The PDK used here is IHP SG13G2 with a modified .lib file: the timing, capacitance and power values were changed, while the .lef, .gds and wire RC files are unchanged. All results below are for the modified .lib, and differ from what the original PDK gives.

## src/rtl/mem_req_arbiter_pkg.sv

```systemverilog
// rtl/mem_req_arbiter_pkg.sv - shared encodings for the memory request arbiter
package mem_req_arbiter_pkg;

    // Access size encodings on mem_size_i / bus_size_o
    localparam logic [1:0] SIZE_B = 2'b00;
    localparam logic [1:0] SIZE_H = 2'b01;
    localparam logic [1:0] SIZE_W = 2'b10;
    localparam logic [1:0] SIZE_D = 2'b11;

    // Request direction on bus_req_o
    localparam logic REQ_READ  = 1'b0;
    localparam logic REQ_WRITE = 1'b1;

    // Default owner IDs
    localparam logic [3:0] IF_ID_DEF  = 4'd0;
    localparam logic [3:0] MEM_ID_DEF = 4'd1;

    typedef enum logic [1:0] {
        ARB_IDLE  = 2'd0,
        ARB_ISSUE = 2'd1,
        ARB_WAIT  = 2'd2,
        ARB_RESP  = 2'd3
    } arb_state_t;

endpackage

```

## src/rtl/mem_req_arbiter_if.sv

```systemverilog
// rtl/mem_req_arbiter_if.sv - client and AXI-master-side signal bundle
// slave modport : arbiter view (client requests and bus responses in)
// master modport: clients + AXI master view (drives requests, sees grants)
interface mem_req_arbiter_if #(
    parameter int ADDR_W = 32,
    parameter int DATA_W = 64,
    parameter int ID_W   = 4
);
    // IF client
    logic              if_req_i;
    logic [ADDR_W-1:0] if_addr_i;
    logic              if_gnt_o;
    logic              if_rvalid_o;
    logic [DATA_W-1:0] if_rdata_o;
    // MEM client
    logic              mem_req_i;
    logic              mem_wen_i;
    logic [ADDR_W-1:0] mem_addr_i;
    logic [1:0]        mem_size_i;
    logic [DATA_W-1:0] mem_wdata_i;
    logic              mem_gnt_o;
    logic              mem_rvalid_o;
    logic [DATA_W-1:0] mem_rdata_o;
    // AXI master side
    logic              bus_valid_o;
    logic              bus_req_o;
    logic [ADDR_W-1:0] bus_addr_o;
    logic [1:0]        bus_size_o;
    logic [DATA_W-1:0] bus_wdata_o;
    logic [ID_W-1:0]   bus_id_o;
    logic              bus_busy_i;
    logic [DATA_W-1:0] bus_rdata_i;
    logic [ID_W-1:0]   bus_rid_i;
    // Stall
    logic              busy_o;

    modport slave (
        input  if_req_i, if_addr_i,
        output if_gnt_o, if_rvalid_o, if_rdata_o,
        input  mem_req_i, mem_wen_i, mem_addr_i, mem_size_i, mem_wdata_i,
        output mem_gnt_o, mem_rvalid_o, mem_rdata_o,
        output bus_valid_o, bus_req_o, bus_addr_o, bus_size_o, bus_wdata_o, bus_id_o,
        input  bus_busy_i, bus_rdata_i, bus_rid_i,
        output busy_o
    );

    modport master (
        output if_req_i, if_addr_i,
        input  if_gnt_o, if_rvalid_o, if_rdata_o,
        output mem_req_i, mem_wen_i, mem_addr_i, mem_size_i, mem_wdata_i,
        input  mem_gnt_o, mem_rvalid_o, mem_rdata_o,
        input  bus_valid_o, bus_req_o, bus_addr_o, bus_size_o, bus_wdata_o, bus_id_o,
        output bus_busy_i, bus_rdata_i, bus_rid_i,
        input  busy_o
    );
endinterface

```

## src/rtl/mem_req_arbiter_arb_grant.sv

```systemverilog
// rtl/mem_req_arbiter_arb_grant.sv - two-way combinational grant (IF vs MEM)
// Ports: i_en (arbiter may grant), i_if_req, i_mem_req -> o_if_gnt, o_mem_gnt.
// ARB_ROUND_ROBIN_EN: adds clock/reset and a last-winner pointer so that
// simultaneous requests alternate; otherwise MEM has fixed priority.
module arb_grant (
`ifdef ARB_ROUND_ROBIN_EN
    input  logic clock,
    input  logic reset,
`endif
    input  logic i_en,
    input  logic i_if_req,
    input  logic i_mem_req,
    output logic o_if_gnt,
    output logic o_mem_gnt
);

    logic w_mem_first;

`ifdef ARB_ROUND_ROBIN_EN
    // 1 = IF was served last, so MEM has priority; reset leaves MEM first
    logic r_last_if;

    always_ff @(posedge clock or negedge reset) begin
        if (!reset) begin
            r_last_if <= 1'b1;
        end else if (o_if_gnt || o_mem_gnt) begin
            r_last_if <= o_if_gnt;
        end
    end

    assign w_mem_first = r_last_if;
`else
    assign w_mem_first = 1'b1;
`endif

    always_comb begin
        o_if_gnt  = 1'b0;
        o_mem_gnt = 1'b0;
        if (i_en) begin
            if (i_mem_req && (w_mem_first || !i_if_req)) begin
                o_mem_gnt = 1'b1;
            end else if (i_if_req) begin
                o_if_gnt = 1'b1;
            end
        end
    end

endmodule

```

## src/rtl/mem_req_arbiter.sv

```systemverilog
// rtl/mem_req_arbiter.sv - single-outstanding IF/MEM arbiter in front of the AXI master
// Ports: clock, reset (async active-low), bus (mem_req_arbiter_if.slave) carrying
// IF/MEM client requests, grants, responses, the held AXI request and busy_o.
// Optional macro ARB_ROUND_ROBIN_EN selects round-robin instead of MEM-first.
module mem_req_arbiter
    import mem_req_arbiter_pkg::*;
#(
    parameter int            ADDR_W = 32,
    parameter int            DATA_W = 64,
    parameter int            ID_W   = 4,
    parameter logic [ID_W-1:0] IF_ID  = ID_W'(IF_ID_DEF),
    parameter logic [ID_W-1:0] MEM_ID = ID_W'(MEM_ID_DEF)
) (
    input  logic               clock,
    input  logic               reset,
    mem_req_arbiter_if.slave   bus
);

    arb_state_t        r_state;
    logic [ADDR_W-1:0] r_addr;
    logic [1:0]        r_size;
    logic [DATA_W-1:0] r_wdata;
    logic              r_wen;
    logic [ID_W-1:0]   r_id;
    logic              r_bus_valid;
    logic              r_busy;
    logic              r_busy_d;
    logic              r_if_rvalid;
    logic              r_mem_rvalid;
    logic [DATA_W-1:0] r_if_rdata;
    logic [DATA_W-1:0] r_mem_rdata;

    logic w_grant_en;
    logic w_if_gnt;
    logic w_mem_gnt;
    logic w_done;

    // Grants only in IDLE, and never while reset is held
    assign w_grant_en = (r_state == ARB_IDLE) && reset;

    arb_grant u_arb_grant (
`ifdef ARB_ROUND_ROBIN_EN
        .clock     (clock),
        .reset     (reset),
`endif
        .i_en      (w_grant_en),
        .i_if_req  (bus.if_req_i),
        .i_mem_req (bus.mem_req_i),
        .o_if_gnt  (w_if_gnt),
        .o_mem_gnt (w_mem_gnt)
    );

    // Completion: busy falling edge carrying our own ID
    assign w_done = r_busy_d && !bus.bus_busy_i && (bus.bus_rid_i == r_id);

    always_ff @(posedge clock or negedge reset) begin
        if (!reset) begin
            r_state      <= ARB_IDLE;
            r_addr       <= '0;
            r_size       <= '0;
            r_wdata      <= '0;
            r_wen        <= 1'b0;
            r_id         <= '0;
            r_bus_valid  <= 1'b0;
            r_busy       <= 1'b0;
            r_busy_d     <= 1'b0;
            r_if_rvalid  <= 1'b0;
            r_mem_rvalid <= 1'b0;
            r_if_rdata   <= '0;
            r_mem_rdata  <= '0;
        end else begin
            r_busy_d     <= bus.bus_busy_i;
            r_if_rvalid  <= 1'b0;
            r_mem_rvalid <= 1'b0;
            case (r_state)
                ARB_IDLE: begin
                    if (w_mem_gnt) begin
                        r_addr      <= bus.mem_addr_i;
                        r_size      <= bus.mem_size_i;
                        r_wdata     <= bus.mem_wdata_i;
                        r_wen       <= bus.mem_wen_i;
                        r_id        <= MEM_ID;
                        r_bus_valid <= 1'b1;
                        r_busy      <= 1'b1;
                        r_state     <= ARB_ISSUE;
                    end else if (w_if_gnt) begin
                        r_addr      <= bus.if_addr_i;
                        r_size      <= SIZE_D;
                        r_wdata     <= '0;
                        r_wen       <= REQ_READ;
                        r_id        <= IF_ID;
                        r_bus_valid <= 1'b1;
                        r_busy      <= 1'b1;
                        r_state     <= ARB_ISSUE;
                    end
                end
                ARB_ISSUE: begin
                    if (bus.bus_busy_i) begin
                        r_state <= ARB_WAIT;
                    end
                end
                ARB_WAIT: begin
                    if (w_done) begin
                        r_bus_valid <= 1'b0;
                        r_state     <= ARB_RESP;
                        if (r_id == MEM_ID) begin
                            r_mem_rvalid <= 1'b1;
                            r_mem_rdata  <= (r_wen == REQ_WRITE) ? '0 : bus.bus_rdata_i;
                        end else begin
                            r_if_rvalid <= 1'b1;
                            r_if_rdata  <= bus.bus_rdata_i;
                        end
                    end
                end
                ARB_RESP: begin
                    r_busy  <= 1'b0;
                    r_state <= ARB_IDLE;
                end
                default: begin
                    r_bus_valid <= 1'b0;
                    r_busy      <= 1'b0;
                    r_state     <= ARB_IDLE;
                end
            endcase
        end
    end

    assign bus.if_gnt_o     = w_if_gnt;
    assign bus.mem_gnt_o    = w_mem_gnt;
    assign bus.if_rvalid_o  = r_if_rvalid;
    assign bus.if_rdata_o   = r_if_rdata;
    assign bus.mem_rvalid_o = r_mem_rvalid;
    assign bus.mem_rdata_o  = r_mem_rdata;
    assign bus.bus_valid_o  = r_bus_valid;
    assign bus.bus_req_o    = r_wen;
    assign bus.bus_addr_o   = r_addr;
    assign bus.bus_size_o   = r_size;
    assign bus.bus_wdata_o  = r_wdata;
    assign bus.bus_id_o     = r_id;
    assign bus.busy_o       = r_busy;

endmodule

```

## src/flat_wrapper.sv

```systemverilog
// flat-port wrapper written by rule: the top's interface ports become plain ports
module mem_req_arbiter_flat import mem_req_arbiter_pkg::*;
#(
    parameter int            ADDR_W = 32,
    parameter int            DATA_W = 64,
    parameter int            ID_W   = 4,
    parameter logic [ID_W-1:0] IF_ID  = ID_W'(IF_ID_DEF),
    parameter logic [ID_W-1:0] MEM_ID = ID_W'(MEM_ID_DEF)
)
  (clock, reset, bus_if_req_i, bus_if_addr_i, bus_if_gnt_o, bus_if_rvalid_o, bus_if_rdata_o, bus_mem_req_i, bus_mem_wen_i, bus_mem_addr_i, bus_mem_size_i, bus_mem_wdata_i, bus_mem_gnt_o, bus_mem_rvalid_o, bus_mem_rdata_o, bus_bus_valid_o, bus_bus_req_o, bus_bus_addr_o, bus_bus_size_o, bus_bus_wdata_o, bus_bus_id_o, bus_bus_busy_i, bus_bus_rdata_i, bus_bus_rid_i, bus_busy_o);
  mem_req_arbiter_if #(.ADDR_W(ADDR_W), .DATA_W(DATA_W), .ID_W(ID_W)) bus_i ();
  input  logic clock;
  input  logic reset;
  input wire logic [$bits(bus_i.if_req_i)-1:0] bus_if_req_i;
  input wire logic [$bits(bus_i.if_addr_i)-1:0] bus_if_addr_i;
  output wire logic [$bits(bus_i.if_gnt_o)-1:0] bus_if_gnt_o;
  output wire logic [$bits(bus_i.if_rvalid_o)-1:0] bus_if_rvalid_o;
  output wire logic [$bits(bus_i.if_rdata_o)-1:0] bus_if_rdata_o;
  input wire logic [$bits(bus_i.mem_req_i)-1:0] bus_mem_req_i;
  input wire logic [$bits(bus_i.mem_wen_i)-1:0] bus_mem_wen_i;
  input wire logic [$bits(bus_i.mem_addr_i)-1:0] bus_mem_addr_i;
  input wire logic [$bits(bus_i.mem_size_i)-1:0] bus_mem_size_i;
  input wire logic [$bits(bus_i.mem_wdata_i)-1:0] bus_mem_wdata_i;
  output wire logic [$bits(bus_i.mem_gnt_o)-1:0] bus_mem_gnt_o;
  output wire logic [$bits(bus_i.mem_rvalid_o)-1:0] bus_mem_rvalid_o;
  output wire logic [$bits(bus_i.mem_rdata_o)-1:0] bus_mem_rdata_o;
  output wire logic [$bits(bus_i.bus_valid_o)-1:0] bus_bus_valid_o;
  output wire logic [$bits(bus_i.bus_req_o)-1:0] bus_bus_req_o;
  output wire logic [$bits(bus_i.bus_addr_o)-1:0] bus_bus_addr_o;
  output wire logic [$bits(bus_i.bus_size_o)-1:0] bus_bus_size_o;
  output wire logic [$bits(bus_i.bus_wdata_o)-1:0] bus_bus_wdata_o;
  output wire logic [$bits(bus_i.bus_id_o)-1:0] bus_bus_id_o;
  input wire logic [$bits(bus_i.bus_busy_i)-1:0] bus_bus_busy_i;
  input wire logic [$bits(bus_i.bus_rdata_i)-1:0] bus_bus_rdata_i;
  input wire logic [$bits(bus_i.bus_rid_i)-1:0] bus_bus_rid_i;
  output wire logic [$bits(bus_i.busy_o)-1:0] bus_busy_o;
  assign bus_i.if_req_i = bus_if_req_i;
  assign bus_i.if_addr_i = bus_if_addr_i;
  assign bus_if_gnt_o = bus_i.if_gnt_o;
  assign bus_if_rvalid_o = bus_i.if_rvalid_o;
  assign bus_if_rdata_o = bus_i.if_rdata_o;
  assign bus_i.mem_req_i = bus_mem_req_i;
  assign bus_i.mem_wen_i = bus_mem_wen_i;
  assign bus_i.mem_addr_i = bus_mem_addr_i;
  assign bus_i.mem_size_i = bus_mem_size_i;
  assign bus_i.mem_wdata_i = bus_mem_wdata_i;
  assign bus_mem_gnt_o = bus_i.mem_gnt_o;
  assign bus_mem_rvalid_o = bus_i.mem_rvalid_o;
  assign bus_mem_rdata_o = bus_i.mem_rdata_o;
  assign bus_bus_valid_o = bus_i.bus_valid_o;
  assign bus_bus_req_o = bus_i.bus_req_o;
  assign bus_bus_addr_o = bus_i.bus_addr_o;
  assign bus_bus_size_o = bus_i.bus_size_o;
  assign bus_bus_wdata_o = bus_i.bus_wdata_o;
  assign bus_bus_id_o = bus_i.bus_id_o;
  assign bus_i.bus_busy_i = bus_bus_busy_i;
  assign bus_i.bus_rdata_i = bus_bus_rdata_i;
  assign bus_i.bus_rid_i = bus_bus_rid_i;
  assign bus_busy_o = bus_i.busy_o;
  mem_req_arbiter #(.ADDR_W(ADDR_W), .DATA_W(DATA_W), .ID_W(ID_W), .IF_ID(IF_ID), .MEM_ID(MEM_ID)) u_core (.clock(clock), .reset(reset), .bus(bus_i));
endmodule
```

## config.mk

```make
export PLATFORM = ihp-sg13g2
export DESIGN_NAME = mem_req_arbiter_flat
export DESIGN_NICKNAME = d
export VERILOG_FILES = /design/src/rtl/mem_req_arbiter_pkg.sv /design/src/rtl/mem_req_arbiter_if.sv /design/src/rtl/mem_req_arbiter_arb_grant.sv /design/src/rtl/mem_req_arbiter.sv /design/src/flat_wrapper.sv
export SDC_FILE = /design/constraint.sdc
export NUM_CORES = 1
export LEC_CHECK = 0
export BUFFER_PORTS_ARGS = -buffer_cell sg13g2_buf_4
export CORE_MARGIN = 22
export CORE_UTILIZATION = 40
export DETAILED_ROUTE_END_ITERATION = 10
export LIB_FILES = /design/modified/sg13g2_stdcell_typ_1p20V_25C.lib
export MAX_ROUTING_LAYER = Metal4
export PLACE_DENSITY = 0.69
export SLEW_MARGIN = 40
export SYNTH_ARGS = -nofsm -noshare
export SYNTH_HDL_FRONTEND = slang
export SYNTH_HIERARCHICAL = 1
export SYNTH_SLANG_ARGS = --single-unit
```

## constraint.sdc

```tcl
create_clock -name clock -period 2 [get_ports clock]
set_input_delay 0.1 -clock clock [delete_from_list [all_inputs] [get_ports clock]]
set_output_delay 0.1 -clock clock [all_outputs]
set_load 0.01 [all_outputs]
```

## ihp-sg13g2_excerpts/config.mk

```make
# Excerpt of ihp-sg13g2/config.mk
# The design's config.mk overrides what is set with ?=.
export DONT_USE_CELLS += \
sg13g2_lgcp_1 \
sg13g2_sighold \
sg13g2_slgcp_1 \
sg13g2_dfrbp_2
export IO_PLACER_V ?= Metal2
export IO_PLACER_H ?= Metal3
export MIN_ROUTING_LAYER    ?= Metal2
export MAX_ROUTING_LAYER    ?= Metal5
```

## ihp-sg13g2_excerpts/tech.lef

```lef
# Excerpt of ihp-sg13g2/lef/sg13g2_tech.lef
LAYER Metal2
  TYPE ROUTING ;
  DIRECTION VERTICAL ;
  PITCH 0.48 ;
  WIDTH 0.20 ;
END Metal2
LAYER Metal3
  TYPE ROUTING ;
  DIRECTION HORIZONTAL ;
  PITCH 0.42 ;
  WIDTH 0.20 ;
END Metal3
LAYER Metal4
  TYPE ROUTING ;
  DIRECTION VERTICAL ;
  PITCH 0.48 ;
  WIDTH 0.20 ;
END Metal4
LAYER Metal5
  TYPE ROUTING ;
  DIRECTION HORIZONTAL ;
  PITCH 0.42 ;
  WIDTH 0.20 ;
END Metal5
# Excerpt of ihp-sg13g2/lef/sg13g2_stdcell.lef
SITE CoreSite
  CLASS CORE ;
  SIZE 0.48 BY 3.78 ;
END CoreSite
```

## ihp-sg13g2_excerpts/setRC.tcl

```tcl
# Excerpt of ihp-sg13g2/setRC.tcl
# Resistance in kohm and capacitance in pF, per um of wire. Final timing uses extracted values instead.
set_layer_rc -layer Metal2 -resistance 2.53519E-03 -capacitance 1.69121E-04
set_layer_rc -layer Metal3 -resistance 1.54329E-03 -capacitance 1.82832E-04
set_layer_rc -layer Metal4 -resistance 6.31424E-04 -capacitance 1.66454E-04
set_layer_rc -layer Metal5 -resistance 6.84051E-04 -capacitance 8.57431E-05
set_wire_rc -signal -resistance 2.07259E-03 -capacitance 1.73072E-04
set_wire_rc -clock -resistance 2.48603E-03 -capacitance 1.44812E-04
```

## ihp-sg13g2_excerpts/modified/cells.lib

```liberty
/* modified .lib: these are not the original PDK's values */
/* Excerpt of the modified library that the flow read. It holds, for a selection of cell families,
   the type with the most instances after synthesis of the first run. Some cells of the worst setup
   path after layout of the first run are included. Delay tables are given for some arcs of that
   path, cut to the rows and columns near its slews and loads. Where several tables fit an arc's
   edges, the slowest sets its delay; tables that set no delay on this path are left out. Further
   tables are examples, with their first few index points only. Other cells, attributes and tables
   are omitted. */
/* /design/modified/sg13g2_stdcell_typ_1p20V_25C.lib (modified) */
library (sg13g2_stdcell_typ_1p20V_25C) {
  delay_model : table_lookup;
  capacitive_load_unit (1,pf);
  leakage_power_unit : "1pW";
  time_unit : "1ns";
  voltage_unit : "1V";
  nom_voltage : 1.2;
  power_lut_template (POWER_7x7ds1) {
    variable_1 : input_transition_time;
    variable_2 : total_output_net_capacitance;
  }
  lu_table_template (TIMING_DELAY_7x7ds1) {
    variable_1 : input_net_transition;
    variable_2 : total_output_net_capacitance;
  }
  power_lut_template (passive_POWER_7x1ds1) {
    variable_1 : input_transition_time;
  }
  cell (sg13g2_a22oi_1) {
    area : 10.8486;
    cell_leakage_power : 98.5941;
    pin (Y) {
      direction : "output";
      function : "!((A1*A2)+(B1*B2))";
      timing () {
        related_pin : "A2";
        timing_sense : negative_unate;
        timing_type : combinational;
        when : "(A1 * B1)";
        cell_fall (TIMING_DELAY_7x7ds1) {
          index_1 ("0.0966, 0.174");
          index_2 ("0.001, 0.0234");
          values ( \
            "0.118642, 0.272833", \
            "0.149655, 0.322149" \
          );
        }
      }
    }
    pin (A1) {
      direction : "input";
      capacitance : 0.00307257;
      rise_capacitance : 0.00304976;
      fall_capacitance : 0.00309538;
    }
    pin (A2) {
      direction : "input";
      capacitance : 0.00306473;
      rise_capacitance : 0.00311559;
      fall_capacitance : 0.00301389;
    }
    pin (B1) {
      direction : "input";
      capacitance : 0.00300749;
      rise_capacitance : 0.0031433;
      fall_capacitance : 0.00287169;
    }
    pin (B2) {
      direction : "input";
      capacitance : 0.00298524;
      rise_capacitance : 0.003048;
      fall_capacitance : 0.00292248;
    }
  }
  cell (sg13g2_and2_1) {
    area : 9.072;
    cell_leakage_power : 103.208;
    pin (X) {
      direction : "output";
      function : "(A*B)";
      timing () {
        related_pin : "B";
        timing_sense : positive_unate;
        timing_type : combinational;
        cell_fall (TIMING_DELAY_7x7ds1) {
          index_1 ("0.0186, 0.0966");
          index_2 ("0.001, 0.0234");
          values ( \
            "0.0682037, 0.130941", \
            "0.108076, 0.172069" \
          );
        }
      }
    }
    pin (A) {
      direction : "input";
      capacitance : 0.00373756;
      rise_capacitance : 0.00374022;
      fall_capacitance : 0.00373489;
    }
    pin (B) {
      direction : "input";
      capacitance : 0.0037281;
      rise_capacitance : 0.00380656;
      fall_capacitance : 0.00364963;
    }
  }
  cell (sg13g2_buf_1) {
    area : 7.2576;
    cell_leakage_power : 59.5712;
    pin (X) {
      direction : "output";
      function : "A";
    }
    pin (A) {
      direction : "input";
      capacitance : 0.00323665;
      rise_capacitance : 0.0032786;
      fall_capacitance : 0.00319469;
    }
  }
  cell (sg13g2_buf_2) {
    area : 9.072;
    pin (X) {
      direction : "output";
      function : "A";
      timing () {
        related_pin : "A";
        timing_sense : positive_unate;
        timing_type : combinational;
        cell_rise (TIMING_DELAY_7x7ds1) {
          index_1 ("0.0186, 0.0966, 0.174");
          index_2 ("0.001, 0.0468");
          values ( \
            "0.0543863, 0.122416", \
            "0.0907031, 0.159781", \
            "0.114201, 0.184716" \
          );
        }
      }
    }
    pin (A) {
      direction : "input";
      capacitance : 0.00374554;
      rise_capacitance : 0.00380809;
      fall_capacitance : 0.00368299;
    }
  }
  cell (sg13g2_dfrbpq_1) {
    area : 48.9888;
    cell_leakage_power : 311.415;
    pin (Q) {
      direction : "output";
      function : "IQ";
      timing () {
        related_pin : "CLK";
        timing_sense : non_unate;
        timing_type : rising_edge;
        cell_rise (TIMING_DELAY_7x7ds1) {
          index_1 ("0.0186, 0.0966, 0.174");
          index_2 ("0.0234, 0.039");
          values ( \
            "0.296885, 0.354928", \
            "0.348001, 0.4062", \
            "0.382235, 0.440419" \
          );
        }
      }
    }
    pin (CLK) {
      direction : "input";
      capacitance : 0.00312974;
      rise_capacitance : 0.00335537;
      fall_capacitance : 0.0028665;
      internal_power () {
        rise_power (passive_POWER_7x1ds1) {
          index_1 ("0.0186, 0.0966");
          values ( \
            "0.0104945, 0.0101275" \
          );
        }
      }
    }
    pin (D) {
      direction : "input";
      capacitance : 0.00160417;
      rise_capacitance : 0.00159277;
      fall_capacitance : 0.00161558;
    }
    pin (RESET_B) {
      direction : "input";
      capacitance : 0.00574793;
      rise_capacitance : 0.00575915;
      fall_capacitance : 0.00573857;
    }
    ff (IQ,IQN) {
      clear : "RESET_B'";
      clocked_on : "CLK";
      next_state : "D";
    }
  }
  cell (sg13g2_inv_1) {
    area : 5.4432;
    cell_leakage_power : 30.8716;
    pin (Y) {
      direction : "output";
      function : "!(A)";
      timing () {
        related_pin : "A";
        timing_sense : negative_unate;
        timing_type : combinational;
        cell_rise (TIMING_DELAY_7x7ds1) {
          index_1 ("0.0966, 0.174");
          index_2 ("0.001, 0.0234, 0.039");
          values ( \
            "0.0485967, 0.155402, 0.210257", \
            "0.0603403, 0.196457, 0.257709" \
          );
        }
      }
    }
    pin (A) {
      direction : "input";
      capacitance : 0.00364166;
      rise_capacitance : 0.00370738;
      fall_capacitance : 0.00357595;
    }
  }
  cell (sg13g2_mux2_1) {
    area : 18.144;
    cell_leakage_power : 105.926;
    pin (X) {
      direction : "output";
      function : "(!S*A0)+(S*A1)";
      timing () {
        related_pin : "A0";
        timing_sense : positive_unate;
        timing_type : combinational;
        cell_rise (TIMING_DELAY_7x7ds1) {
          index_1 ("0.0186, 0.0966");
          index_2 ("0.001, 0.0234, 0.039");
          values ( \
            "0.103424, 0.195873, 0.253983", \
            "0.149915, 0.242799, 0.301036" \
          );
        }
      }
      internal_power () {
        related_pin : "S";
        rise_power (POWER_7x7ds1) {
          index_1 ("0.0186, 0.0966");
          index_2 ("0.001, 0.0234, 0.039");
          values ( \
            "0.00916754, 0.00955194, 0.00957972", \
            "0.00907528, 0.0094402, 0.00949918" \
          );
        }
      }
    }
    pin (A0) {
      direction : "input";
      capacitance : 0.0040318;
      rise_capacitance : 0.00409336;
      fall_capacitance : 0.00397022;
    }
    pin (A1) {
      direction : "input";
      capacitance : 0.00418268;
      rise_capacitance : 0.00424401;
      fall_capacitance : 0.00412136;
    }
    pin (S) {
      direction : "input";
      capacitance : 0.00732295;
      rise_capacitance : 0.00739006;
      fall_capacitance : 0.00725584;
    }
  }
  cell (sg13g2_nand2_1) {
    area : 7.2576;
    cell_leakage_power : 55.247;
    pin (Y) {
      direction : "output";
      function : "!(A*B)";
      timing () {
        related_pin : "A";
        timing_sense : negative_unate;
        timing_type : combinational;
        cell_rise (TIMING_DELAY_7x7ds1) {
          index_1 ("0.0186, 0.0966, 0.174");
          index_2 ("0.001, 0.0234, 0.039");
          values ( \
            "0.0327139, 0.125079, 0.187338", \
            "0.0629361, 0.186499, 0.250979", \
            "0.0780182, 0.235164, 0.307345" \
          );
        }
      }
    }
    pin (A) {
      direction : "input";
      capacitance : 0.0043289;
      rise_capacitance : 0.00439146;
      fall_capacitance : 0.00426633;
    }
    pin (B) {
      direction : "input";
      capacitance : 0.00446718;
      rise_capacitance : 0.00464405;
      fall_capacitance : 0.0042903;
    }
  }
  cell (sg13g2_nor2_2) {
    area : 10.8864;
    pin (Y) {
      direction : "output";
      function : "!(A+B)";
      timing () {
        related_pin : "A";
        timing_sense : negative_unate;
        timing_type : combinational;
        cell_fall (TIMING_DELAY_7x7ds1) {
          index_1 ("0.0966, 0.174, 0.3294");
          index_2 ("0.001, 0.0234");
          values ( \
            "0.0567123, 0.106681", \
            "0.0731831, 0.138954", \
            "0.0952879, 0.186224" \
          );
        }
      }
    }
    pin (A) {
      direction : "input";
      capacitance : 0.00777645;
      rise_capacitance : 0.00771518;
      fall_capacitance : 0.00783771;
    }
    pin (B) {
      direction : "input";
      capacitance : 0.00750979;
      rise_capacitance : 0.0077065;
      fall_capacitance : 0.00731306;
    }
  }
  cell (sg13g2_nor2b_1) {
    area : 9.072;
    cell_leakage_power : 66.4316;
    pin (Y) {
      direction : "output";
      function : "!(A+!B_N)";
      internal_power () {
        related_pin : "B_N";
        rise_power (POWER_7x7ds1) {
          index_1 ("0.0186, 0.0966, 0.174");
          index_2 ("0.001, 0.0234, 0.039");
          values ( \
            "0.00331804, 0.00344523, 0.00343615", \
            "0.00324227, 0.00340508, 0.00347632", \
            "0.00321691, 0.00336645, 0.00337164" \
          );
        }
      }
    }
    pin (A) {
      direction : "input";
      capacitance : 0.00391746;
      rise_capacitance : 0.00401649;
      fall_capacitance : 0.00381844;
    }
    pin (B_N) {
      direction : "input";
      capacitance : 0.00303635;
      rise_capacitance : 0.00307681;
      fall_capacitance : 0.00299589;
    }
  }
  cell (sg13g2_o21ai_1) {
    area : 9.072;
    cell_leakage_power : 75.984;
    pin (Y) {
      direction : "output";
      function : "!((A1+A2)*B1)";
      timing () {
        related_pin : "A1";
        timing_sense : negative_unate;
        timing_type : combinational;
        cell_rise (TIMING_DELAY_7x7ds1) {
          index_1 ("0.0186, 0.0966");
          index_2 ("0.001, 0.0234");
          values ( \
            "0.0802098, 0.268352", \
            "0.114418, 0.307238" \
          );
        }
      }
    }
    pin (A1) {
      direction : "input";
      capacitance : 0.0032704;
      rise_capacitance : 0.00336025;
      fall_capacitance : 0.00318055;
    }
    pin (A2) {
      direction : "input";
      capacitance : 0.00324038;
      rise_capacitance : 0.00342171;
      fall_capacitance : 0.00305905;
    }
    pin (B1) {
      direction : "input";
      capacitance : 0.00311334;
      rise_capacitance : 0.00320063;
      fall_capacitance : 0.00302605;
    }
  }
  cell (sg13g2_or2_2) {
    area : 10.8864;
    cell_leakage_power : 87.4219;
    pin (X) {
      direction : "output";
      function : "(A+B)";
      timing () {
        related_pin : "A";
        timing_sense : positive_unate;
        timing_type : combinational;
        cell_rise (TIMING_DELAY_7x7ds1) {
          index_1 ("0.0186, 0.0966, 0.174");
          index_2 ("0.001, 0.0468, 0.078");
          values ( \
            "0.0579223, 0.120223, 0.158202", \
            "0.0940661, 0.157035, 0.194999", \
            "0.118757, 0.18359, 0.221492" \
          );
        }
      }
    }
    pin (A) {
      direction : "input";
      capacitance : 0.00267714;
      rise_capacitance : 0.00266436;
      fall_capacitance : 0.00268992;
    }
    pin (B) {
      direction : "input";
      capacitance : 0.00248916;
      rise_capacitance : 0.00254627;
      fall_capacitance : 0.00243203;
    }
  }
  cell (sg13g2_tielo) {
    area : 7.2576;
    cell_leakage_power : 30.081;
    pin (L_LO) {
      direction : "output";
      function : "0";
    }
  }
}
```

(results with the modified .lib)
# Cells and area after synthesis of the first run, for the excerpt's cell types
[synth_cell_usage]
columns = ["cell", "count", "area_um2"]
rows = [
  ["dfrbpq_1", 235, 11512.4],
  ["mux2_1", 120, 2177.3],
  ["nor2b_1", 97, 880.0],
  ["inv_1", 72, 391.9],
  ["a22oi_1", 67, 726.9],
  ["nand2_1", 36, 261.3],
  ["o21ai_1", 35, 317.5],
  ["buf_1", 34, 246.8],
  ["buf_2", 6, 54.4],
  ["and2_1", 3, 27.2],
  ["or2_2", 2, 21.8],
  ["nor2_2", 1, 10.9],
  ["tielo", 1, 7.3],
  ["other types (13)", 71, 1244.7],
  ["total", 780, 17880.2],
]

# Cell delays on the worst setup path of the routed design of the first run
# With extracted wires. A load is pins plus wire; the timer also models wire resistance, so a delay can differ from the table's value at that load.
[layout_launch]
path_type = "register -> register"
launch_clock_arrival_ns = 0.3124
[layout_path_arcs]
columns = ["cell", "pins", "edges", "input_wire_delay_ns", "input_slew_ns", "fanout", "load_pF", "arc_delay_ns"]
rows = [
  ["dfrbpq_1", "CLK -> Q", "rise -> rise", 0.0000, 0.0249, 5, 0.0341, 0.3406],
  ["nor2_2", "A -> Y", "rise -> fall", 0.0001, 0.1921, 3, 0.0163, 0.1226],
  ["and2_1", "B -> X", "fall -> fall", 0.0002, 0.0801, 2, 0.0137, 0.1358],
  ["and2_1", "B -> X", "fall -> fall", 0.0001, 0.0584, 3, 0.0150, 0.1282],
  ["o21ai_1", "A1 -> Y", "fall -> rise", 0.0001, 0.0623, 2, 0.0112, 0.1866],
  ["buf_2", "A -> X", "rise -> rise", 0.0001, 0.1710, 7, 0.0424, 0.1765],
  ["buf_1", "A -> X", "rise -> rise", 0.0012, 0.0944, 8, 0.0422, 0.1945],
  ["buf_1", "A -> X", "rise -> rise", 0.0007, 0.1717, 7, 0.0330, 0.1907],
  ["a22oi_1", "A2 -> Y", "rise -> fall", 0.0002, 0.1363, 1, 0.0044, 0.1592],
  ["inv_1", "A -> Y", "fall -> rise", 0.0000, 0.1032, 1, 0.0042, 0.0650],
]
[layout_capture]
arrival_time_ns = 2.0148
required_ns = 2.1507
setup_slack_ns = 0.1359

(results with the modified .lib)
==> out/summary.txt, run 1 <==
Overflow after GRT: 0
# diodes: 0
top-area cell type share of the netlist area: 0.644
R2R Setup Slk: 140 ps
Critical Path Sink Type: register
Routed WL per cell: 35.4 um
routed vias/inst: 5.62
Hold Crit Start: bus_mem_size_i[1]
synth top area cells: dfrbpq_1 64%, mux2_1 12%, nor2b_1 4.9%
die height: 255 um
Hold/Removal Path Class: primary input to register
design area: 0.0268 mm2
Vias: 7738
worst skew pair latency: 320 ps
Core Footprint: 0.0439 mm2
Die ar.: 0.0652 mm2
worst r2r src: u_core/r_state[0]
status: completed
Worst Clk Skew: 5.88 ps
n_taps: 0
Post-Layout Cell Count: 1378
Rel. slew slack: 0.841
clk slew on worst S/H paths: 20 ps
DP Area: 0.0243 mm2
H-tree Lvls: 3
Crit Path Category: register to register
Seq/Total Area, Yosys: 0.644
Yosys reg bits: 235
number of buffers added on ports: 437
Synth Instances: 780
cell row count: 55
Leak Pwr: 713 nW
Iter 0 DRT Violations: 294
maximum vdd drop: 0.00919 V
Die Width: 255 um
drt drc: 0
Unique masters post-synth: 26
Post-DRT Antenna Nets: 0
DRT Pass-1 Iters: 4
drt total wl: 48800 um
vias in the first global route: 8261
share of layout cells above drive strength 1: 0.375
maximum fanout along the worst path: 8
first-pass GRT wire length: 68800 um
maximum clock path buffer count: 3
dpl ws: 100 ps
dpl cells: 1288
gr usage total: 0.132
GR peak layer: Metal2
# Max-Cap Violations: 0
Ys Warns: 5
initial core utilization: 0.407
fill count: 2130
CTS tree: done
CP Launch Type: register
Syn Std Cell Area: 0.0179 mm2
routability cong.: 0.768
Final Hold Fails: 0
global routing Metal3 resource utilization: 0.151
Setup TNS Final: 0 ps
setup violators final: 0
Nets: 1581
Least-Margin Pin Slew: 400 ps
FMAX: 536 MHz
CTS Buf Count: 39
Root Buffer: buf_8
CTS Sinks: 235
Final Worst Setup Slack: 136 ps
I/O pin count: 441
CP startpoint: u_core/r_state[0]
Layout area overhead: 49.7%
RSZ-0062 raised after global routing: no
GR Layer Usage Metal4: 0.00140
Worst EP required: 2150 ps
Avg Inst Size Synth: 22.9 um2
arrival time at the worst endpoint: 2010 ps
biggest area consumer among synthesized cells: dfrbpq_1
initial antenna violation count: 0
dpl hpwl: 40400 um
Slew Viols, Final: 0
largest net degree at the start of global routing: 9
Pwr Density: 557 mW/mm2
pins over their fanout limit: 0
Metal2 Resource Use GR: 0.240
Util after Layout: 0.610
crit share post-route: 0.932
minimum clock period: 1860 ps
[metrics by stage]
stage               hold slack (ps)  power (mW)
global placement                226        11.7
floorplan                       143        9.69
finish                         18.8        14.9
detailed placement              229        11.8
global route                  0.503        15.5
CTS                           0.191        15.0
[layout make-up]
class	count	area, um2	share of cell area
inverters	72	392	0.0146
tie cells	3	21.8	0.000813
clock inverters	1	10.9	0.000407
repair buffers	608	8130	0.304
multi-input cells	418	5040	0.188
flip-flops and latches	235	11500	0.430
clock buffers	41	1660	0.0622
[kinds of logic after synthesis]
group | count (synthesis) | share of synthesized area
other cells | 1 | 0.000406
simple gates | 154 | 0.0749
compound gates | 136 | 0.0759
flops | 235 | 0.644
buf+inv | 126 | 0.0743
mux | 128 | 0.131
[cells in the mapped netlist (all sizes together)]
library cell  number
nand3b             1
mux2             128
nor2               6
a22oi             67
and2               3
nand2             37
tielo              1
buf               54
dfrbpq           235
o21ai             35
nand4              1
or2                4
nand3              1
nand2b             2
a21o               1
nor2b             98
nor3               1
a21oi             33
inv               72
[layer usage]
layer	vias up	wire length, um	share of wire
Metal2	3668	26700	0.55
Metal4	0	501	0.010
Metal3	60	21600	0.44
Metal1	4010	-	-
Metal5	-	0	0
[registers in the layout (all words and copies together), names as in the netlist]
register and count:
u_core/bus.bus_addr_o 32, u_core/bus.bus_size_o 2, u_core/bus.mem_rvalid_o 1, u_core/bus.busy_o 1, u_core/bus.bus_wdata_o 64, u_core/bus.bus_req_o 1
u_core/r_state 2, u_core/bus.bus_valid_o 1, u_core/bus.mem_rdata_o 64, u_core/bus.if_rvalid_o 1, u_core/r_busy_d 1, u_core/bus.bus_id_o 1
u_core/bus.if_rdata_o 64
[path summary, 6_finish.rpt]
| path | end | cells past startpoint |
|---|---|---|
| setup reg to reg | u_core/bus.bus_wdata_o[27] | 9 |
| min in group asynchronous | u_core/bus.mem_rdata_o[14] | 1 |
| setup / recovery | u_core/bus.bus_wdata_o[27] | 9 |
| max in group asynchronous | u_core/bus.bus_wdata_o[8] | 5 |
| hold / removal | u_core/bus.bus_size_o[1] | 3 |
| hold reg to reg | u_core/bus.bus_addr_o[23] | 2 |
[critical path, cell delays in order (launching register included)]
cell	delay, ps
dfrbpq_1	340
nor2_2	120
and2_1	140
and2_1	130
o21ai_1	190
buf_2	180
buf_1	190
buf_1	190
a22oi_1	160
inv_1	60
[where the power goes]
part,switching (mW),total (mW),internal [mW]
clock,1.63,3.14,1.51
combinational,1.91,3.28,1.37
sequential,0.649,8.49,7.84
[what timing repair did]
action                     in CTS  in global routing
setup endpoints to repair       0                 27
hold endpoints to repair       14                 34
hold buffers                   14                 34
gates resized for setup         0                  2
setup buffers                   0                  0
[layout by cell type (no fill, tap or decap), drive strengths merged]
cell,count
a21o,1
nor2b,98
nor2,6
and2,3
nor3,1
inv,73
nand4,1
a21oi,33
o21ai,35
nand2b,2
nand2,37
dfrbpq,235
or2,4
mux2,128
tielo,3
nand3,1
buf,601
a22oi,67
dlygate4sd3,48
nand3b,1
Note: power is estimated with default switching activity, not from simulation.
==> run 2: changes to the inputs <==
--- a/config.mk
+++ b/config.mk
@@ -5,7 +5,7 @@
 export SDC_FILE = /design/constraint.sdc
 export NUM_CORES = 1
 export LEC_CHECK = 0
-export BUFFER_PORTS_ARGS = -buffer_cell sg13g2_buf_4
+export BUFFER_PORTS_ARGS = -buffer_cell sg13g2_buf_2
 export CORE_MARGIN = 22
 export CORE_UTILIZATION = 40
 export DETAILED_ROUTE_END_ITERATION = 10
(results with the modified .lib)
==> run 2 against run 1 <==
First-iteration DRC count up 17%. Core utilization down 6.4 points. Power down 3.4%. Clock skew down 0.55 ps. Cell area down 11%. Setup slack better by 6.4 ps. Routed wire length down 4.7%. Largest power group unchanged.
==> out/summary.txt, run 2 (synthesized netlist as in run 1, its figures left out) <==
Net Sw Frac: 0.282
die height: 255 um
Final Hold Fails: 0
arrival time at the worst endpoint: 2010 ps
Worst EP required: 2150 ps
maximum clock path buffer count: 3
Die Width: 255 um
initial core utilization: 0.407
routed vias/inst: 5.67
Hold WS: 26.7 ps
maximum vdd drop: 0.00724 V
Leak Pwr: 762 nW
Die ar.: 0.0652 mm2
CTS Sinks: 235
maximum fanout along the worst path: 8
Rel. slew slack: 0.882
Crit Path Category: register to register
DP Area: 0.0219 mm2
DRT Metal2 WL: 24900 um
initial antenna violation count: 0
first-pass GRT wire length: 65600 um
largest net degree at the start of global routing: 9
minimum clock period: 1860 ps
most frequent cells in the layout: 449 x buf_2, 235 x dfrbpq_1, 120 x mux2_1
crit share post-route: 0.929
vias in the first global route: 8272
routed wl Metal4: 1070 um
slowest stage cell, crit path: dfrbpq_1
status: completed
Routed WL per cell: 34.4 um
# Max-Cap Violations: 0
critical-path cell list: nor2_2 -> and2_1 -> and2_1 -> o21ai_1 -> buf_8 -> buf_1 -> buf_1 -> a21o_1
global routing Metal3 resource utilization: 0.144
Worst Clk Skew: 5.33 ps
Critical Path Sink Type: register
Metal2 Resource Use GR: 0.223
CTS Buf Count: 39
Int Pwr: 10.3 mW
clk slew on worst S/H paths: 30 ps
setup violators final: 0
P_sw: 4.06 mW
drt total wl: 46500 um
Metal3 WL: 20600 um
n_taps: 0
Gate power share: 0.200
I/O pin count: 441
Reg power frac: 0.582
clock power share: 0.218
Vias: 7667
CP Launch Type: register
Post-Layout Cell Count: 1352
Core Footprint: 0.0439 mm2
H-tree Lvls: 3
worst r2r src: u_core/r_state[1]
Util after Layout: 0.545
pins over their fanout limit: 0
worst skew pair latency: 310 ps
Setup TNS Final: 0 ps
dpl hpwl: 38900 um
design area: 0.0239 mm2
most common cell after layout, fill and taps aside: buf_2
Max stage delay on crit path: 330 ps
Overflow after GRT: 0
DRT Pass-1 Iters: 4
post-CTS setup buffer count: 0
routability cong.: 0.760
Nets: 1555
CP startpoint: u_core/r_state[1]
share of layout cells above drive strength 1: 0.377
CTS tree: done
Hold Crit Start: bus_bus_rid_i[0]
Pwr Density: 601 mW/mm2
Post-DRT Antenna Nets: 0
number of buffers added on ports: 437
dpl cells: 1286
Layout area overhead: 33.9%
Hold/Removal Path Class: primary input to register
RSZ-0062 raised after global routing: no
# diodes: 0
Least-Margin Pin Slew: 296 ps
GR Layer Usage Metal4: 0.00214
Iter 0 DRT Violations: 344
GR peak layer: Metal2
FMAX: 538 MHz
cell row count: 55
Slew Viols, Final: 0
drt drc: 0
Root Buffer: buf_8
gr usage total: 0.125
## run 2: changes by cell type in the layout (fill, tap and decap cells not counted)
cell | before | now
buf_8 | 13 | 10
buf_2 | 19 | 449
buf_1 | 99 | 104
dlygate4sd3_1 | 48 | 24
buf_4 | 438 | 4
## run 2: cell type report
type	instances	area, um2
tie	3	21.8
timing repair buffer	582	5300
fill	2328	20000
clock inverter	1	10.9
sequential	235	11500
clock buffer	41	1660
inverter	72	392
multi-input combinational	418	5040
## run 2: power groups by stage
stage | clock (mW) | sequential, mW | combinational, mW
6_report | 3.14 | 8.39 | 2.88
4_1_cts | 3.19 | 8.39 | 2.87
5_1_grt | 3.35 | 8.48 | 3.17
2_1_floorplan | 0 | 8.55 | 1.14
3_5_place_dp | 0 | 8.43 | 2.85
3_3_place_gp | 0 | 8.41 | 2.78
## run 2: per-layer routing
| layer | share of wire | up-vias |
|---|---|---|
| Metal4 | 0.023 | 0 |
| Metal3 | 0.44 | 106 |
| Metal5 | 0 | - |
| Metal2 | 0.53 | 3597 |
| Metal1 | - | 3964 |
## run 2: worst paths after layout
path,endpoint,slack (ps),cells after the start
worst min-delay path,u_core/bus.if_rvalid_o,30,3
min in group asynchronous,u_core/bus.mem_rdata_o[11],210,2
max in group asynchronous,u_core/bus.bus_wdata_o[15],760,6
worst max-delay path,u_core/bus.bus_id_o[0],140,8
worst min register to register,u_core/bus.bus_addr_o[22],400,2
worst max register to register,u_core/bus.bus_id_o[0],140,8
## run 2: through the flow
step / power (mW) / setup slack, ps
floorplan: 9.69 / 415
global placement: 11.2 / 221
detailed placement: 11.3 / 120
CTS: 14.4 / 55.8
global route: 15.0 / 20.9
finish: 14.4 / 142
## run 2: what timing repair did
item,CTS,global route
hold endpoints to repair,11,13
setup endpoints to repair,0,4
gates resized for setup,0,3
hold buffers,11,13
## run 2: critical path: cells and delay by family (launching register included)
kind / cells / cell delay, ps
and+or+nand+nor: 3 / 410
DFF: 1 / 330
buffers and inverters: 3 / 510
AOI/OAI and AO/OA: 2 / 440
==> run 3: changes to the inputs <==
--- a/config.mk
+++ b/config.mk
@@ -5,13 +5,14 @@
 export SDC_FILE = /design/constraint.sdc
 export NUM_CORES = 1
 export LEC_CHECK = 0
+export ABC_AREA = 1
 export BUFFER_PORTS_ARGS = -buffer_cell sg13g2_buf_2
 export CORE_MARGIN = 22
 export CORE_UTILIZATION = 40
 export DETAILED_ROUTE_END_ITERATION = 10
 export LIB_FILES = /design/modified/sg13g2_stdcell_typ_1p20V_25C.lib
 export MAX_ROUTING_LAYER = Metal4
-export PLACE_DENSITY = 0.69
+export PLACE_DENSITY = 0.67
 export SLEW_MARGIN = 40
 export SYNTH_ARGS = -nofsm -noshare
 export SYNTH_HDL_FRONTEND = slang
==> constraint.sdc (replaced) <==
create_clock -name clock -period 2.1 [get_ports clock]
set_input_delay 0.105 -clock clock [delete_from_list [all_inputs] [get_ports clock]]
set_output_delay 0.105 -clock clock [all_outputs]
set_load 0.01 [all_outputs]
(results with the modified .lib)
==> run 3 against run 2 <==
Non-clock buffer count increased by 78. Setup slack improved by 21 ps. Die area increased by 9.0%. Sequential share of layout area decreased by 5.2 points. First-iteration DRC count increased by 40%. Clock skew decreased by 0.62 ps. Worst hold slack got worse by 6.4 ps. Critical endpoint is now u_core/bus.bus_wdata_o[7]. Largest cell class unchanged.
==> out/summary.txt, run 3 <==
synth top area cells: dfrbpq_1 58%, nor2b_1 8.8%, o21ai_1 6.1%
# Max-Cap Violations: 0
dpl cells: 1777
Hold WS: 20.3 ps
cell row count: 58
post-CTS sizing: 0
Post-DRT Antenna Nets: 0
dpl hpwl: 44000 um
Die ar.: 0.0711 mm2
Worst Clk Skew: 4.70 ps
top-area cell type share of the netlist area: 0.580
Vias: 10000
Overflow after GRT: 0
Slew Viols, Final: 0
dpl ws: 215 ps
cell with the most instances after synthesis: dfrbpq_1
number of buffers added on ports: 437
area of the multi-input gates: 0.00629 mm2
Seq/Total Area, Yosys: 0.580
critical-path cell list: nor2_2 -> and2_1 -> and2_1 -> nand2_1 -> buf_4 -> buf_1 -> o21ai_1
Core Footprint: 0.0487 mm2
CTS tree: done
Leak Pwr: 828 nW
slowest stage cell, crit path: nand2_1
design area: 0.0269 mm2
Storage cell area: 0.0115 mm2
arrival time at the worst endpoint: 2060 ps
Crit Path Category: register to register
Avg Inst Size Synth: 15.8 um2
I/O pin count: 441
initial core utilization: 0.407
CTS Sinks: 235
most used cell, CP: and2_1
Ys Warns: 5
drt total wl: 55200 um
largest net degree at the start of global routing: 9
Final Hold Fails: 0
vias in the first global route: 10800
crit share post-route: 0.922
worst skew pair latency: 310 ps
Worst EP required: 2220 ps
first-pass GRT wire length: 81400 um
# diodes: 0
Hold/Removal Path Class: primary input to register
RSZ-0062 raised after global routing: no
CTS Buf Count: 39
Reg power frac: 0.555
global routing Metal3 resource utilization: 0.178
maximum fanout along the worst path: 8
Synth Instances: 1255
FMAX: 516 MHz
n_taps: 0
Least-Margin Pin Slew: 470 ps
Layout area overhead: 35.4%
Net Sw Frac: 0.318
synth cell count leaders: 235 x dfrbpq_1, 203 x inv_1, 192 x nor2b_1
Die Width: 267 um
initial antenna violation count: 0
routed vias/inst: 5.35
routability cong.: 0.833
most common cell after layout, fill and taps aside: buf_2
status: completed
P_sw: 4.60 mW
setup violators final: 0
DRT Pass-1 Iters: 4
Gate power share: 0.237
die height: 267 um
Final Worst Setup Slack: 164 ps
Unique masters post-synth: 24
Post-Layout Cell Count: 1876
Nets: 2079
H-tree Lvls: 3
pins over their fanout limit: 0
Setup TNS Final: 0 ps
Yosys reg bits: 235
Rel. slew slack: 0.812
Critical Path Sink Type: register
Max stage delay on crit path: 460 ps
Syn Std Cell Area: 0.0198 mm2
maximum vdd drop: 0.0104 V
Pwr Density: 539 mW/mm2
most frequent cells in the layout: 451 x buf_2, 235 x dfrbpq_1, 203 x inv_1
share of layout cells above drive strength 1: 0.276
maximum clock path buffer count: 3
GR Layer Usage Metal4: 0.00302
CP Launch Type: register
Metal2 Resource Use GR: 0.221
clk slew on worst S/H paths: 30 ps
biggest area consumer among synthesized cells: dfrbpq_1
minimum clock period: 1940 ps
Int Pwr: 9.88 mW
Top FF cell, synth: dfrbpq_1
DP Area: 0.0243 mm2
Root Buffer: buf_8
drt drc: 0
clock power share: 0.208
Iter 0 DRT Violations: 480
post-CTS setup buffer count: 0
Routed WL per cell: 29.4 um
GR peak layer: Metal2
fill count: 2708
gr usage total: 0.138
-- run 3: changes by cell type after synthesis, sizes merged, moves of 4 or more --
cell,before,now
nor2,6,129
nand2b,2,32
nand2,37,105
a21oi,33,0
buf,54,83
inv,72,205
nor3,1,128
o21ai,35,133
a22oi,67,2
nor2b,98,195
mux2,128,0
or2,4,0
-- run 3: cells by family (layout without fill, tap and decap cells) --
logic type / count (synthesis) / count (layout) / synth area share
AND/OR/NAND/NOR: 595 / 595 / 0.254
buffers and inverters: 288 / 907 / 0.103
flip-flops: 235 / 235 / 0.580
AO/OA/AOI/OAI: 135 / 135 / 0.0619
other: 1 / 3 / 0.000366
XOR/XNOR: 1 / 1 / 0.000732
-- run 3: per-stage QoR --
| step | utilization | power, mW |
|---|---|---|
| after CTS | 0.551 | 14.5 |
| after global routing | 0.552 | 15.2 |
| after detailed placement | 0.498 | 11.4 |
| final | 0.552 | 14.5 |
| after floorplan | - | 9.60 |
| after global placement | 0.498 | 11.3 |
-- run 3: cell type report --
| class | count | area share |
|---|---|---|
| multi-input combinational | 731 | 0.234 |
| timing repair buffer | 660 | 0.233 |
| clock buffer | 41 | 0.0619 |
| inverter | 205 | 0.0417 |
| tie | 3 | 0.000810 |
| sequential | 235 | 0.428 |
| clock inverter | 1 | 0.000405 |
-- run 3: what timing repair did --
action / in CTS / in global routing
setup endpoints to repair: 0 / 0
endpoints found under the hold margin: 56 / 1
hold buffers: 56 / 1
-- run 3: routing by layer --
metal   up-vias  wire length [um]
Metal1     5269                 -
Metal2     4597             26400
Metal3      173             27700
Metal4        0              1190
Metal5        -                 0
-- run 3: worst max-delay path, delay by kind of cell, from the launching register on --
| kind | cells | cell delay, ps |
|---|---|---|
| buf+inv | 2 | 350 |
| simple gates | 4 | 960 |
| compound gates | 1 | 150 |
| flops | 1 | 300 |
-- run 3: path summary, 6_finish.rpt --
path | cells after the start | slack [ps] | endpoint | start
max in group asynchronous | 6 | 850 | u_core/bus.if_rdata_o[37] | reset
worst min register to register | 2 | 410 | u_core/bus.bus_addr_o[9] | u_core/bus.bus_addr_o[9]
worst max register to register | 7 | 160 | u_core/bus.bus_wdata_o[7] | u_core/r_state[0]
worst max-delay path | 7 | 160 | u_core/bus.bus_wdata_o[7] | u_core/r_state[0]
min in group asynchronous | 1 | 90 | u_core/bus.bus_wdata_o[47] | reset
worst min-delay path | 3 | 20 | u_core/bus.bus_wdata_o[42] | bus_mem_wdata_i[42]
-- run 3: power by group through the flow --
stage / Combinational [mW] / Clock, mW / Sequential [mW]
2_1_floorplan: 1.48 / 0 / 8.12
3_3_place_gp: 3.29 / 0 / 8.06
3_5_place_dp: 3.38 / 0 / 8.05
4_1_cts: 3.42 / 3.05 / 8.03
5_1_grt: 3.82 / 3.21 / 8.14
6_report: 3.44 / 3.01 / 8.03
